<file path="src/rtl/fetch_stage.sv">
// Instruction-fetch stage: owns the PC, drives instruction-memory requests and
// holds the IF/ID register, with a one-entry skid buffer absorbing a response during stall.
//
// state | meaning
// FETCH | request outstanding at imem_addr = pc
// FULL  | skid buffer holds an instruction decode has not taken yet; no request
module fetch_stage #(
    parameter int                     PC_WIDTH    = 8,
    parameter int                     INSTR_WIDTH = 16,
    parameter logic [PC_WIDTH-1:0]    RESET_PC    = '0,
    parameter logic [INSTR_WIDTH-1:0] BUBBLE      = 16'hF000
) (
    input  logic                   clk,
    input  logic                   rst_n,
    output logic                   imem_req,
    output logic [PC_WIDTH-1:0]    imem_addr,
    input  logic [INSTR_WIDTH-1:0] imem_rdata,
    input  logic                   imem_valid,
    input  logic                   stall,
    input  logic                   redirect,
    input  logic [PC_WIDTH-1:0]    redirect_pc,
    output logic [INSTR_WIDTH-1:0] instr_out,
    output logic [3:0]             opcode,
    output logic [PC_WIDTH-1:0]    pc_out,
    output logic                   valid_out
);

    typedef enum logic {
        FETCH = 1'b0,
        FULL  = 1'b1
    } state_t;

    localparam logic [PC_WIDTH-1:0] PC_ONE = PC_WIDTH'(1);

    state_t                 state, state_next;
    logic [PC_WIDTH-1:0]    pc, pc_next;
    logic [INSTR_WIDTH-1:0] skid, skid_next;
    logic [PC_WIDTH-1:0]    skid_pc, skid_pc_next;
    logic [INSTR_WIDTH-1:0] instr_next;
    logic [PC_WIDTH-1:0]    pc_out_next;
    logic                   valid_next;
    logic                   accept;

    always_ff @(posedge clk or negedge rst_n) begin
        if (!rst_n) begin
            state     <= FETCH;
            pc        <= RESET_PC;
            skid      <= BUBBLE;
            skid_pc   <= '0;
            instr_out <= BUBBLE;
            pc_out    <= '0;
            valid_out <= 1'b0;
        end else begin
            state     <= state_next;
            pc        <= pc_next;
            skid      <= skid_next;
            skid_pc   <= skid_pc_next;
            instr_out <= instr_next;
            pc_out    <= pc_out_next;
            valid_out <= valid_next;
        end
    end

    // IF/ID may load when it is empty or decode is taking its current contents.
    assign accept = !valid_out || !stall;

    always_comb begin
        state_next   = state;
        pc_next      = pc;
        skid_next    = skid;
        skid_pc_next = skid_pc;
        instr_next   = instr_out;
        pc_out_next  = pc_out;
        valid_next   = valid_out;

        if (redirect) begin
            // Flush wins over everything, including a response arriving this cycle.
            pc_next      = redirect_pc;
            valid_next   = 1'b0;
            instr_next   = BUBBLE;
            skid_next    = BUBBLE;
            skid_pc_next = '0;
            state_next   = FETCH;
        end else begin
            unique case (state)
                FETCH: begin
                    if (imem_valid) begin
                        pc_next = pc + PC_ONE;
                        if (accept) begin
                            instr_next  = imem_rdata;
                            pc_out_next = pc;
                            valid_next  = 1'b1;
                        end else begin
                            skid_next    = imem_rdata;
                            skid_pc_next = pc;
                            state_next   = FULL;
                        end
                    end else if (accept) begin
                        valid_next = 1'b0;
                        instr_next = BUBBLE;
                    end
                end
                FULL: begin
                    if (!stall) begin
                        instr_next   = skid;
                        pc_out_next  = skid_pc;
                        valid_next   = 1'b1;
                        skid_next    = BUBBLE;
                        state_next   = FETCH;
                    end
                end
                default: state_next = FETCH;
            endcase
        end
    end

    // Gated by rst_n so no request is seen while reset is held.
    assign imem_req  = rst_n && (state == FETCH);
    assign imem_addr = pc;
    assign opcode    = instr_out[INSTR_WIDTH-1 -: 4];

endmodule
</file>
<file path="config.mk">
export PLATFORM = asap7
export DESIGN_NAME = fetch_stage
export DESIGN_NICKNAME = d
export VERILOG_FILES = /design/src/rtl/fetch_stage.sv
export SDC_FILE = /design/constraint.sdc
export NUM_CORES = 1
export LEC_CHECK = 0
export ABC_AREA = 1
export BUFFER_PORTS_ARGS = -buffer_cell BUFx2_ASAP7_75t_R
export CAP_MARGIN = 15
export CORE_MARGIN = 1
export CORE_UTILIZATION = 40
export CORNER = BC
export DETAILED_ROUTE_END_ITERATION = 16
export HOLD_SLACK_MARGIN = 3.0
export PLACE_DENSITY_LB_ADDON = 0.08
export SLEW_MARGIN = 20
export SYNTH_ARGS = -nofsm -noshare
export SYNTH_HDL_FRONTEND = slang
export SYNTH_SLANG_ARGS = --single-unit
</file>
<file path="constraint.sdc">
# times in ps, capacitances in fF
create_clock -name clk -period 170 [get_ports clk]
set_clock_uncertainty 10 [all_clocks]
set_input_delay 25.5 -clock clk [delete_from_list [all_inputs] [get_ports clk]]
set_output_delay 25.5 -clock clk [all_outputs]
set_load 2 [all_outputs]
</file>
# Yosys cells after proc, flatten, opt, wreduce, memory -nomap -nowiden
# Cells that the tools add are included.
# op_classes
n_addsub,1
bitwise,2
n_reduce_logical,10
muxes,33
eq_ne,9
# op_table
operator,count
$mux 16,9
$mux 8,10
$pmux 16 s2,2
$pmux 8 s2,1
$ne 3x3->1 const B,4
$ne 2x2->1 const B,5
$mux 1,9
$add 8x1->8 const B,1
$reduce_and 3->1,2
$pmux 1 s2,2
$reduce_and 2->1,2
$reduce_and 4->1,1
$logic_not 1->1,2
$not 1->1,2
$reduce_bool 2->1,1
$logic_and 1x1->1,1
$logic_or 1x1->1,1
# totals
in_bits,29
reg_bits,58
wordCells,62

# Longest topological paths before layout
# Gate-level depths: netlist of the first run.
# depth
depth_word,6
ltp_mapped,7
depth_no_buf,6

# Worst setup path after synthesis of the first run
# No wires, ideal clock.
# synth_path
path_type,register to register
from,register state
to,register instr_out[10]
setup_time_ps,15.1
stages_incl_launch_ff,6
arrival_ps,150.5
t_required_ps,144.9
slack_ps,-5.5
path_cell_list,DFFASRHQNx1 BUFx3 NOR2x1 BUFx3 AOI22x1 AOI21x1
# synth_via
elab_chain_cells,3
elab_cells_between_ends,6
# synth_lines
item,line_no,source
"start, declared",35,"state_t state, state_next;"
"start signal, assigned",54,state <= state_next;
$not 1->1,-,
$pmux 16 s2 / $ne 3x3->1 (equally long branches),-,
$mux 16 / $reduce_and 2->1 (equally long branches),-,
"end signal, assigned",58,instr_out <= instr_next;
"end, declared",22,"output logic [INSTR_WIDTH-1:0] instr_out,"
# Several ways; a longest one is shown, not always the timed one.
# A chain may end at the register's enable or synchronous reset.

# Worst setup path after layout of the first run
# layout_path
from,register state
to,register instr_out[14]
# The elaborated chain is that of the path after synthesis.

==> impl_metrics.env, run 1 <==
export IMPL_fin_util=0.589
export IMPL_max_freq_mhz=5480
export IMPL_vdd_drop_max_uv=8690
export IMPL_dr_first_iter_drc_count=49
export IMPL_power_density_nw_per_um2=20500
export IMPL_path_buf_inv=4
export IMPL_clkTransAtPathRegs_ps=15
export IMPL_grt_start_max_net_pins=40
export IMPL_num_io_pins=67
export IMPL_grt_pass1_wl_um=1650
export IMPL_synth_cell_types=30
export IMPL_cp_slowest_cell="DFFASRHQNx1"
export IMPL_nFillCells=682
export IMPL_max_clock_path_buffers=2
export IMPL_grt_overflow=0
export IMPL_numCtsBuffers=9
export IMPL_path_class="reg -> reg"
export IMPL_root_buffer="BUFx4"
export IMPL_fin_crit_ps=183
export IMPL_dr_pass1_iters=3
export IMPL_min_path_type="in -> reg"
export IMPL_grt_pass1_vias=3499
export IMPL_drive_gt1_frac=0.453
export IMPL_cp_max_fo=7
export IMPL_synthTopCellsByCount="58 x DFFASRHQNx1, 56 x INVx1, 38 x NOR2x1"
export IMPL_insertion_delay_ps=46
export IMPL_die_h_um=13.0
export IMPL_slew_headroom=0.681
export IMPL_dpl_hpwl_um=733
export IMPL_core_area_sq_um=118
export IMPL_cp_arrival_ps=203
export IMPL_grtUsageTotal=0.0771
export IMPL_synthFlopType="DFFASRHQNx1"
export IMPL_tightest_slew_ps=102
export IMPL_ctsHtreeMaxLevel=3
export IMPL_endpoint_kind="register"
export IMPL_ys_ff_latch=58
export IMPL_post_synth_top_count_cell="DFFASRHQNx1"
export IMPL_violations="setup timing"
export IMPL_crit_family="buffers and inverters"
export IMPL_netlist_area_sq_um=48.1
export IMPL_max_stage_delay_ps=43
export IMPL_num_nets_final=590
export IMPL_crit_top_cell="BUFx6f"
export IMPL_rsz0062_at_grt="yes"
export IMPL_hold_violations=0
export IMPL_critPathRequiredTime_ps=191
export IMPL_dieArea_sq_um=168
export IMPL_wl_per_cell_um=1.60
export IMPL_setup_viol=56
export IMPL_place_congestion=0.521
export IMPL_ant_nets=0
export IMPL_synthArstFlopShare=1.00
export IMPL_netlist_area_leader_share=0.457
export IMPL_max_cap_viol_count=0
export IMPL_leakagePower_nw=38.7
export IMPL_finalMaxSlewViolations=0
export IMPL_initial_core_util=0.408
export IMPL_synth_area_per_cell_sq_um=0.140
export IMPL_cts_tree="built"
export IMPL_antennaDiodeCount=0
export IMPL_fp_row_count=40
export IMPL_routed_wirelength_um=1030
export IMPL_die_w_um=13.0
export IMPL_fin_crit_sh=1.07
export IMPL_port_buffers=66
export IMPL_syn_to_final_growth_pct=44.3
export IMPL_status="finished, violations left"
export IMPL_path_cells="BUFx6f -> BUFx12f -> INVx4 -> OA21x2 -> NAND2x2 -> BUFx6f -> OAI21x1 -> OAI22x1"
export IMPL_drc=0
export IMPL_seq_area_frac_synth=0.457
export IMPL_synth_area_leaders="DFFASRHQNx1 46%, NOR2x1 6.9%, OAI21x1 5.6%"
export IMPL_via_per_inst=5.80
export IMPL_via_count=3739
export IMPL_start_kind="register"
export IMPL_yosys_warnings=1
export IMPL_timing_hold_ws_ps=4.18
export IMPL_layout_setup_ws_ps=-12.5
export IMPL_syn_inst=343
export IMPL_yosys_area_top_type="DFFASRHQNx1"
export IMPL_cts_sinks=58
registers in the layout, summed over array words and instances, names as in the netlist:
signal / count
skid: 16
skid_pc: 8
state: 1
pc_out: 8
imem_addr: 8
instr_out: 16
valid_out: 1
through the flow:
stage               cell area (sq um)  TNS (ps)  instances  worst slack [ps]  total power [mW]
global placement                 59.7         0        558              2.53             0.894
CTS                              65.9      -483        619             -13.1              1.38
floorplan                        51.3     -93.6        400             -5.10             0.780
finish                           69.4      -511        645             -12.5              1.42
global route                     69.4      -886        645             -19.2              1.47
detailed placement               59.7         0        558              1.15             0.897
cell type report:
type                            instances  area [sq um]  share of cell area
Timing Repair Buffer                  170          15.1               0.217
Tap cell                               80          2.33              0.0336
Inverter                               60          2.95              0.0424
Sequential cell                        58          22.0               0.317
Tie cell                               58          2.54              0.0365
Clock inverter                          1        0.0729             0.00105
Clock buffer                           14          1.75              0.0252
Timing Repair inverter                  2         0.160             0.00231
Multi-Input combinational cell        202          22.6               0.325
logic make-up after synthesis:
kind of cell,after synthesis,share of synthesized area
buffers and inverters,82,0.102
AO/OA/AOI/OAI,98,0.231
other,1,0.000909
XOR/XNOR,3,0.0100
AND/OR/NAND/NOR,101,0.199
flip-flops,58,0.457
placed cells by master (no fill, tap or decap), types with 16 or more instances in the layout:
cell         synthesis  layout
AO21x1              30      30
TIEHIx1              1      58
OAI21x1             23      23
BUFx3                8      48
AOI22x1             16      16
BUFx2                8      98
AOI21x1             19      19
NOR2x2               4      18
AND3x1              22      21
INVx1               56      46
NOR2x1              38      24
DFFASRHQNx1         58      58
BUFx6f               2      21
per-layer routing:
metal	vias to the layer above	part of all wire	wire length, um	track usage
M1	1470	-	-	-
M2	2038	0.42	430	0.191
M3	184	0.46	476	0.140
M4	47	0.082	85	0.0215
M5	0	0.041	42	0.0304
M6	0	0	0	0
M7	-	0	0	0
worst min-delay path, delay by kind of cell:
family          cells  cell delay, ps
compound gates      2              19
buf+inv             3              28
path summary, 6_finish.rpt:
kind	startpoint	endpoint	slack (ps)	cells after the start
setup / recovery	state$_DFF_PN0_	instr_out[14]$_DFFE_PN1P_	-13	8
hold / removal	redirect_pc[0]	imem_addr[0]$_DFFE_PN0P_	4	5
setup reg to reg	state$_DFF_PN0_	instr_out[14]$_DFFE_PN1P_	-13	8
hold reg to reg	skid[4]$_DFFE_PN0P_	skid[4]$_DFFE_PN0P_	28	1
max in group asynchronous	rst_n	skid[14]$_DFFE_PN1P_	80	4
min in group asynchronous	rst_n	skid[11]$_DFFE_PN0P_	13	4
repair_timing:
item / CTS / global route
hold endpoints to repair: 61 / 3
gates cloned: 2 / 3
gates resized for setup: 27 / 34
setup endpoints to repair: 21 / 65
hold buffers: 34 / 1
pin swaps: 8 / 17
setup buffers: 11 / 22
power by group:
part | switching, mW | internal [mW] | leakage [nW] | total, mW
clock | 0.189 | 0.254 | 1.46 | 0.444
combinational | 0.260 | 0.241 | 30.8 | 0.501
sequential | 0.0286 | 0.451 | 6.48 | 0.480
total | 0.478 | 0.946 | 38.7 | 1.42
(Power assumes the default switching activity.)
==> run 2, diff against run 1 <==
--- a/config.mk
+++ b/config.mk
@@ -14,6 +14,7 @@
 export DETAILED_ROUTE_END_ITERATION = 16
 export HOLD_SLACK_MARGIN = 3.0
 export PLACE_DENSITY_LB_ADDON = 0.08
+export SETUP_SLACK_MARGIN = 15.0
 export SLEW_MARGIN = 20
 export SYNTH_ARGS = -nofsm -noshare
 export SYNTH_HDL_FRONTEND = slang
==> run 2 against run 1 <==
The run still ends with setup timing unresolved; critical path depth is the same; first-iteration DRC count decreased by 6.1%; global-route usage up 0.64 points; wire length up 4.3%; cell count up 4.2%; power rose by 6.8%; final area is 4.6% higher; utilization increased by 2.7 points; die area did not move.
==> impl_metrics.env, run 2 (synthesized netlist as in run 1, its figures left out) <==
export IMPL_grt_pass1_vias=3697
export IMPL_critPathRequiredTime_ps=191
export IMPL_cts_sinks=58
export IMPL_path_class="reg -> reg"
export IMPL_slew_headroom=0.792
export IMPL_leakagePower_nw=41.7
export IMPL_layout_commonest_cell="BUFx3"
export IMPL_drc=0
export IMPL_die_h_um=13.0
export IMPL_grt_pass1_wl_um=1770
export IMPL_insertion_delay_ps=45
export IMPL_start_kind="register"
export IMPL_ctsHtreeMaxLevel=3
export IMPL_fin_util=0.616
export IMPL_finalMaxSlewViolations=0
export IMPL_dieArea_sq_um=168
export IMPL_ant_nets=0
export IMPL_wl_per_cell_um=1.60
export IMPL_routed_wirelength_um=1080
export IMPL_cp_arrival_ps=205
export IMPL_max_freq_mhz=5460
export IMPL_use_m2=0.195
export IMPL_clkTransAtPathRegs_ps=15
export IMPL_initial_core_util=0.408
export IMPL_status="finished, violations left"
export IMPL_via_count=3945
export IMPL_rsz0062_at_grt="yes"
export IMPL_top_regs="instr_out x16, skid x16"
export IMPL_num_io_pins=67
export IMPL_fin_crit_sh=1.08
export IMPL_port_buffers=66
export IMPL_setup_viol=46
export IMPL_max_cap_viol_count=0
export IMPL_hold_violations=0
export IMPL_min_path_type="in -> async"
export IMPL_dr_first_iter_drc_count=46
export IMPL_grt_start_max_net_pins=34
export IMPL_endpoint_kind="register"
export IMPL_max_clock_path_buffers=2
export IMPL_place_congestion=0.516
export IMPL_layout_common_cells="86 x BUFx3, 81 x BUFx2, 58 x DFFASRHQNx1, 58 x TIEHIx1, 37 x INVx1"
export IMPL_r2r_end="instr_out[13]$_DFFE_PN1P_"
export IMPL_violations="setup timing"
export IMPL_grt_m3_usage=0.162
export IMPL_drive_gt1_frac=0.497
export IMPL_vdd_drop_max_uv=10500
export IMPL_grt_util_m4=0.0280
export IMPL_via_per_inst=5.87
export IMPL_syn_to_final_growth_pct=50.9
export IMPL_reg2reg_from="state$_DFF_PN0_"
export IMPL_dpl_hpwl_um=751
export IMPL_tightest_slew_ps=66.7
export IMPL_layout_setup_ws_ps=-13.2
export IMPL_cp_max_fo=6
export IMPL_grtUsageTotal=0.0834
export IMPL_reg2reg_depth=8
export IMPL_power_density_nw_per_um2=21000
export IMPL_core_area_sq_um=118
export IMPL_numCtsBuffers=9
export IMPL_dr_pass1_iters=4
export IMPL_cts_tree="built"
export IMPL_top_usage_layer="M2"
export IMPL_tns_ps=-299
export IMPL_root_buffer="BUFx4"
export IMPL_nFillCells=666
export IMPL_num_nets_final=616
export IMPL_die_w_um=13.0
export IMPL_fin_crit_ps=183
export IMPL_r2r_slack_ps=-13
export IMPL_fp_row_count=40
export IMPL_antennaDiodeCount=0
export IMPL_grt_overflow=0
==> run 2: changes by cell type in the layout (fill, tap and decap cells not counted), moves of 3 or more <==
cell,delta
BUFx3,+38
BUFx6f,+7
NOR2x1,+3
BUFx12,+3
BUFx8,-3
BUFx2,-17
NAND2x2,+5
INVx1,-9
NAND2x1,-5
INVx2,+8
==> run 2: worst max-delay path by stage <==
| stage | start | to | slack [ps] | depth (start not counted) |
|---|---|---|---|---|
| 5_1_grt | state$_DFF_PN0_ | instr_out[8]$_DFFE_PN0P_ | -17 | 8 |
| 3_5_place_dp | state$_DFF_PN0_ | pc_out[6]$_DFFE_PN0P_ | -10 | 8 |
| 4_1_cts | state$_DFF_PN0_ | imem_req | -13 | 4 |
| 2_1_floorplan | state$_DFF_PN0_ | instr_out[15]$_DFFE_PN1P_ | -5 | 6 |
| 6_report | state$_DFF_PN0_ | instr_out[13]$_DFFE_PN1P_ | -13 | 8 |
| 3_3_place_gp | state$_DFF_PN0_ | pc_out[3]$_DFFE_PN0P_ | -7 | 8 |
==> run 2: critical path, stage by stage, from the launching register on <==
cell	delay, ps
DFFASRHQNx1	44
BUFx3	17
BUFx6f	12
INVx4	4
OA21x2	17
NAND2x2	14
BUFx6f	22
BUFx6f	15
OAI22x1	9
==> run 2: area by class of cell <==
| class | count | area [sq um] | area share |
|---|---|---|---|
| multi-input cells | 203 | 22.8 | 0.314 |
| flip-flops and latches | 58 | 22.0 | 0.303 |
| repair buffers | 196 | 17.7 | 0.243 |
| inverters | 60 | 3.11 | 0.0428 |
| tie cells | 58 | 2.54 | 0.0349 |
| well taps | 80 | 2.33 | 0.0321 |
| clock buffers | 14 | 1.92 | 0.0265 |
| clock inverters | 2 | 0.160 | 0.00221 |
| repair inverters | 1 | 0.0729 | 0.00100 |
==> run 2: stage by stage <==
step	hold slack, ps	worst slack, ps	cells	instance area, sq um	power [mW]
after floorplan	-10.3	-5.10	400	51.6	0.784
after global placement	27.8	-7.28	567	60.9	0.907
after detailed placement	27.9	-10.4	567	60.9	0.910
after CTS	3.62	-12.6	656	70.8	1.51
after global routing	3.23	-16.9	672	72.6	1.57
final	4.27	-13.2	672	72.6	1.52
==> run 2: what timing repair did <==
action	CTS	global route
cloned	5	0
hold buffers	36	0
setup buffers	32	16
resized for setup	62	20
setup endpoints to repair	75	88
pin swaps	7	8
hold endpoints to repair	94	0
==> run 2: where the power goes <==
group	internal, mW	switching (mW)	leakage [nW]
sequential	0.451	0.0290	6.48
combinational	0.276	0.271	33.5
clock	0.297	0.199	1.76
total	1.02	0.499	41.7
==> run 2: routing by layer <==
| metal | share of wire | wire, um |
|---|---|---|
| M7 | 0 | 0 |
| M6 | 0 | 0 |
| M5 | 0.033 | 36 |
| M4 | 0.091 | 98 |
| M3 | 0.48 | 519 |
| M2 | 0.39 | 424 |
==> run 3, diff against run 2 <==
--- a/config.mk
+++ b/config.mk
@@ -8,6 +8,7 @@
 export ABC_AREA = 1
 export BUFFER_PORTS_ARGS = -buffer_cell BUFx2_ASAP7_75t_R
 export CAP_MARGIN = 15
+export CORE_ASPECT_RATIO = 0.75
 export CORE_MARGIN = 1
 export CORE_UTILIZATION = 40
 export CORNER = BC
==> constraint.sdc (replaced) <==
# times in ps, capacitances in fF
create_clock -name clk -period 190 [get_ports clk]
set_clock_uncertainty 10 [all_clocks]
set_input_delay 28.5 -clock clk [delete_from_list [all_inputs] [get_ports clk]]
set_output_delay 28.5 -clock clk [all_outputs]
set_load 2 [all_outputs]
==> run 3 against run 2 <==
The run now ends clean; combinational power shrank 23%; sequential power shrank 11%; sequential cell count is the same; via count shrank 5.2%; critical path depth shrank 1; maximum frequency grew 2.7%; non-clock buffer count shrank 39; register-to-register slack gained 25 ps.
==> impl_metrics.env, run 3 (synthesized netlist as in run 1, its figures left out) <==
export IMPL_grt_start_max_net_pins=59
export IMPL_dieArea_sq_um=169
export IMPL_max_freq_mhz=5610
export IMPL_setup_viol=0
export IMPL_grt_pass1_vias=3468
export IMPL_placed_area_sq_um=57.3
export IMPL_grtUsageTotal=0.0805
export IMPL_fin_crit_sh=0.939
export IMPL_leakagePower_nw=36.0
export IMPL_die_w_um=14.7
export IMPL_grt_overflow=0
export IMPL_finalMaxSlewViolations=0
export IMPL_max_cap_viol_count=0
export IMPL_fin_area_sq_um=66.7
export IMPL_root_buffer="BUFx4"
export IMPL_vdd_drop_max_uv=3900
export IMPL_wl_per_cell_um=1.71
export IMPL_dr_first_iter_drc_count=45
export IMPL_ant_nets=0
export IMPL_via_count=3740
export IMPL_layout_commonest_cell="BUFx2"
export IMPL_dpl_hpwl_um=714
export IMPL_num_nets_final=577
export IMPL_min_path_type="in -> reg"
export IMPL_cp_arrival_ps=200
export IMPL_endpoint_kind="register"
export IMPL_hold_violations=0
export IMPL_max_clock_path_buffers=2
export IMPL_cts_tree="built"
export IMPL_drive_gt1_frac=0.412
export IMPL_place_ws_ps=8.15
export IMPL_tns_ps=0
export IMPL_num_io_pins=67
export IMPL_cts_sinks=58
export IMPL_grt_pass1_wl_um=1720
export IMPL_power_total_mw=1.29
export IMPL_clkTransAtPathRegs_ps=15
export IMPL_min_path_cells=5
export IMPL_antennaDiodeCount=0
export IMPL_cp_max_fo=8
export IMPL_critPathRequiredTime_ps=212
export IMPL_path_class="reg -> reg"
export IMPL_slew_headroom=0.690
export IMPL_die_h_um=11.5
export IMPL_top_regs="instr_out x16, skid x16"
export IMPL_rsz0062_at_grt="yes"
export IMPL_numCtsBuffers=9
export IMPL_via_per_inst=6.02
export IMPL_fp_row_count=34
export IMPL_routed_wirelength_um=1060
export IMPL_drc=0
export IMPL_fin_crit_ps=178
export IMPL_initial_core_util=0.415
export IMPL_reg2reg_depth=7
export IMPL_syn_to_final_growth_pct=38.7
export IMPL_start_kind="register"
export IMPL_layout_setup_ws_ps=11.6
export IMPL_insertion_delay_ps=47
export IMPL_ctsHtreeMaxLevel=3
export IMPL_dr_pass1_iters=2
export IMPL_power_density_nw_per_um2=19300
export IMPL_place_congestion=0.524
export IMPL_port_buffers=66
export IMPL_core_area_sq_um=116
export IMPL_status="finished clean"
export IMPL_tightest_slew_ps=99.3
export IMPL_layout_common_cells="99 x BUFx2, 58 x DFFASRHQNx1, 58 x TIEHIx1, 51 x INVx1, 41 x BUFx3"
==> run 3: repair_timing <==
action / CTS / global route
gates cloned: 3 / 3
gates resized for setup: 15 / 28
setup buffers: 21 / 9
hold buffers: 37 / 0
setup endpoints to repair: 52 / 53
pin swaps: 6 / 10
endpoints found under the hold margin: 94 / 0
==> run 3: routing by layer <==
| metal | track usage | wire length [um] | up-vias | part of all wire |
|---|---|---|---|---|
| M7 | 0 | 0 | - | 0 |
| M6 | 0 | 0 | 0 | 0 |
| M5 | 0.0278 | 40 | 0 | 0.038 |
| M4 | 0.0296 | 109 | 42 | 0.10 |
| M3 | 0.135 | 444 | 206 | 0.42 |
| M2 | 0.209 | 466 | 2047 | 0.44 |
| M1 | - | - | 1445 | - |
==> run 3: stage by stage <==
step                      hold slack [ps]   util  cells
after floorplan                     -7.29      -    400
after global placement               27.9  0.494    532
after detailed placement             28.2  0.494    532
after CTS                            4.88  0.558    609
after global routing                 5.50  0.575    621
final                                6.77  0.575    621
==> run 3: final cells by class <==
type                    count  area, sq um
clock buffers              14         1.91
clock inverters             2        0.175
fillers                   658         49.3
inverters                  60         2.83
multi-input cells         202         21.8
flip-flops and latches     58         22.0
well taps                  68         1.98
tie cells                  58         2.54
repair buffers            157         13.4
repair inverters            2        0.146
==> run 3: critical path, stage by stage, from the launching register on <==
cell         delay, ps
DFFASRHQNx1         44
BUFx3               20
INVx4                6
OA21x2              21
NAND2x2             17
BUFx6f              20
OAI21x1             12
OAI22x1             10
==> run 3: power by group <==
part           switching [mW]  leakage, nW  internal [mW]
sequential             0.0257         6.48          0.403
clock                   0.180         1.73          0.260
combinational           0.222         27.8          0.196
==> run 3: final timing paths <==
check / startpoint / end / slack (ps)
worst max-delay path: state$_DFF_PN0_ / instr_out[13]$_DFFE_PN1P_ / 12
worst min-delay path: redirect_pc[0] / imem_addr[0]$_DFFE_PN0P_ / 7
worst max register to register: state$_DFF_PN0_ / instr_out[13]$_DFFE_PN1P_ / 12
worst min register to register: skid[7]$_DFFE_PN0P_ / skid[7]$_DFFE_PN0P_ / 28
max in group asynchronous: rst_n / instr_out[15]$_DFFE_PN1P_ / 104
min in group asynchronous: rst_n / instr_out[2]$_DFFE_PN0P_ / 12
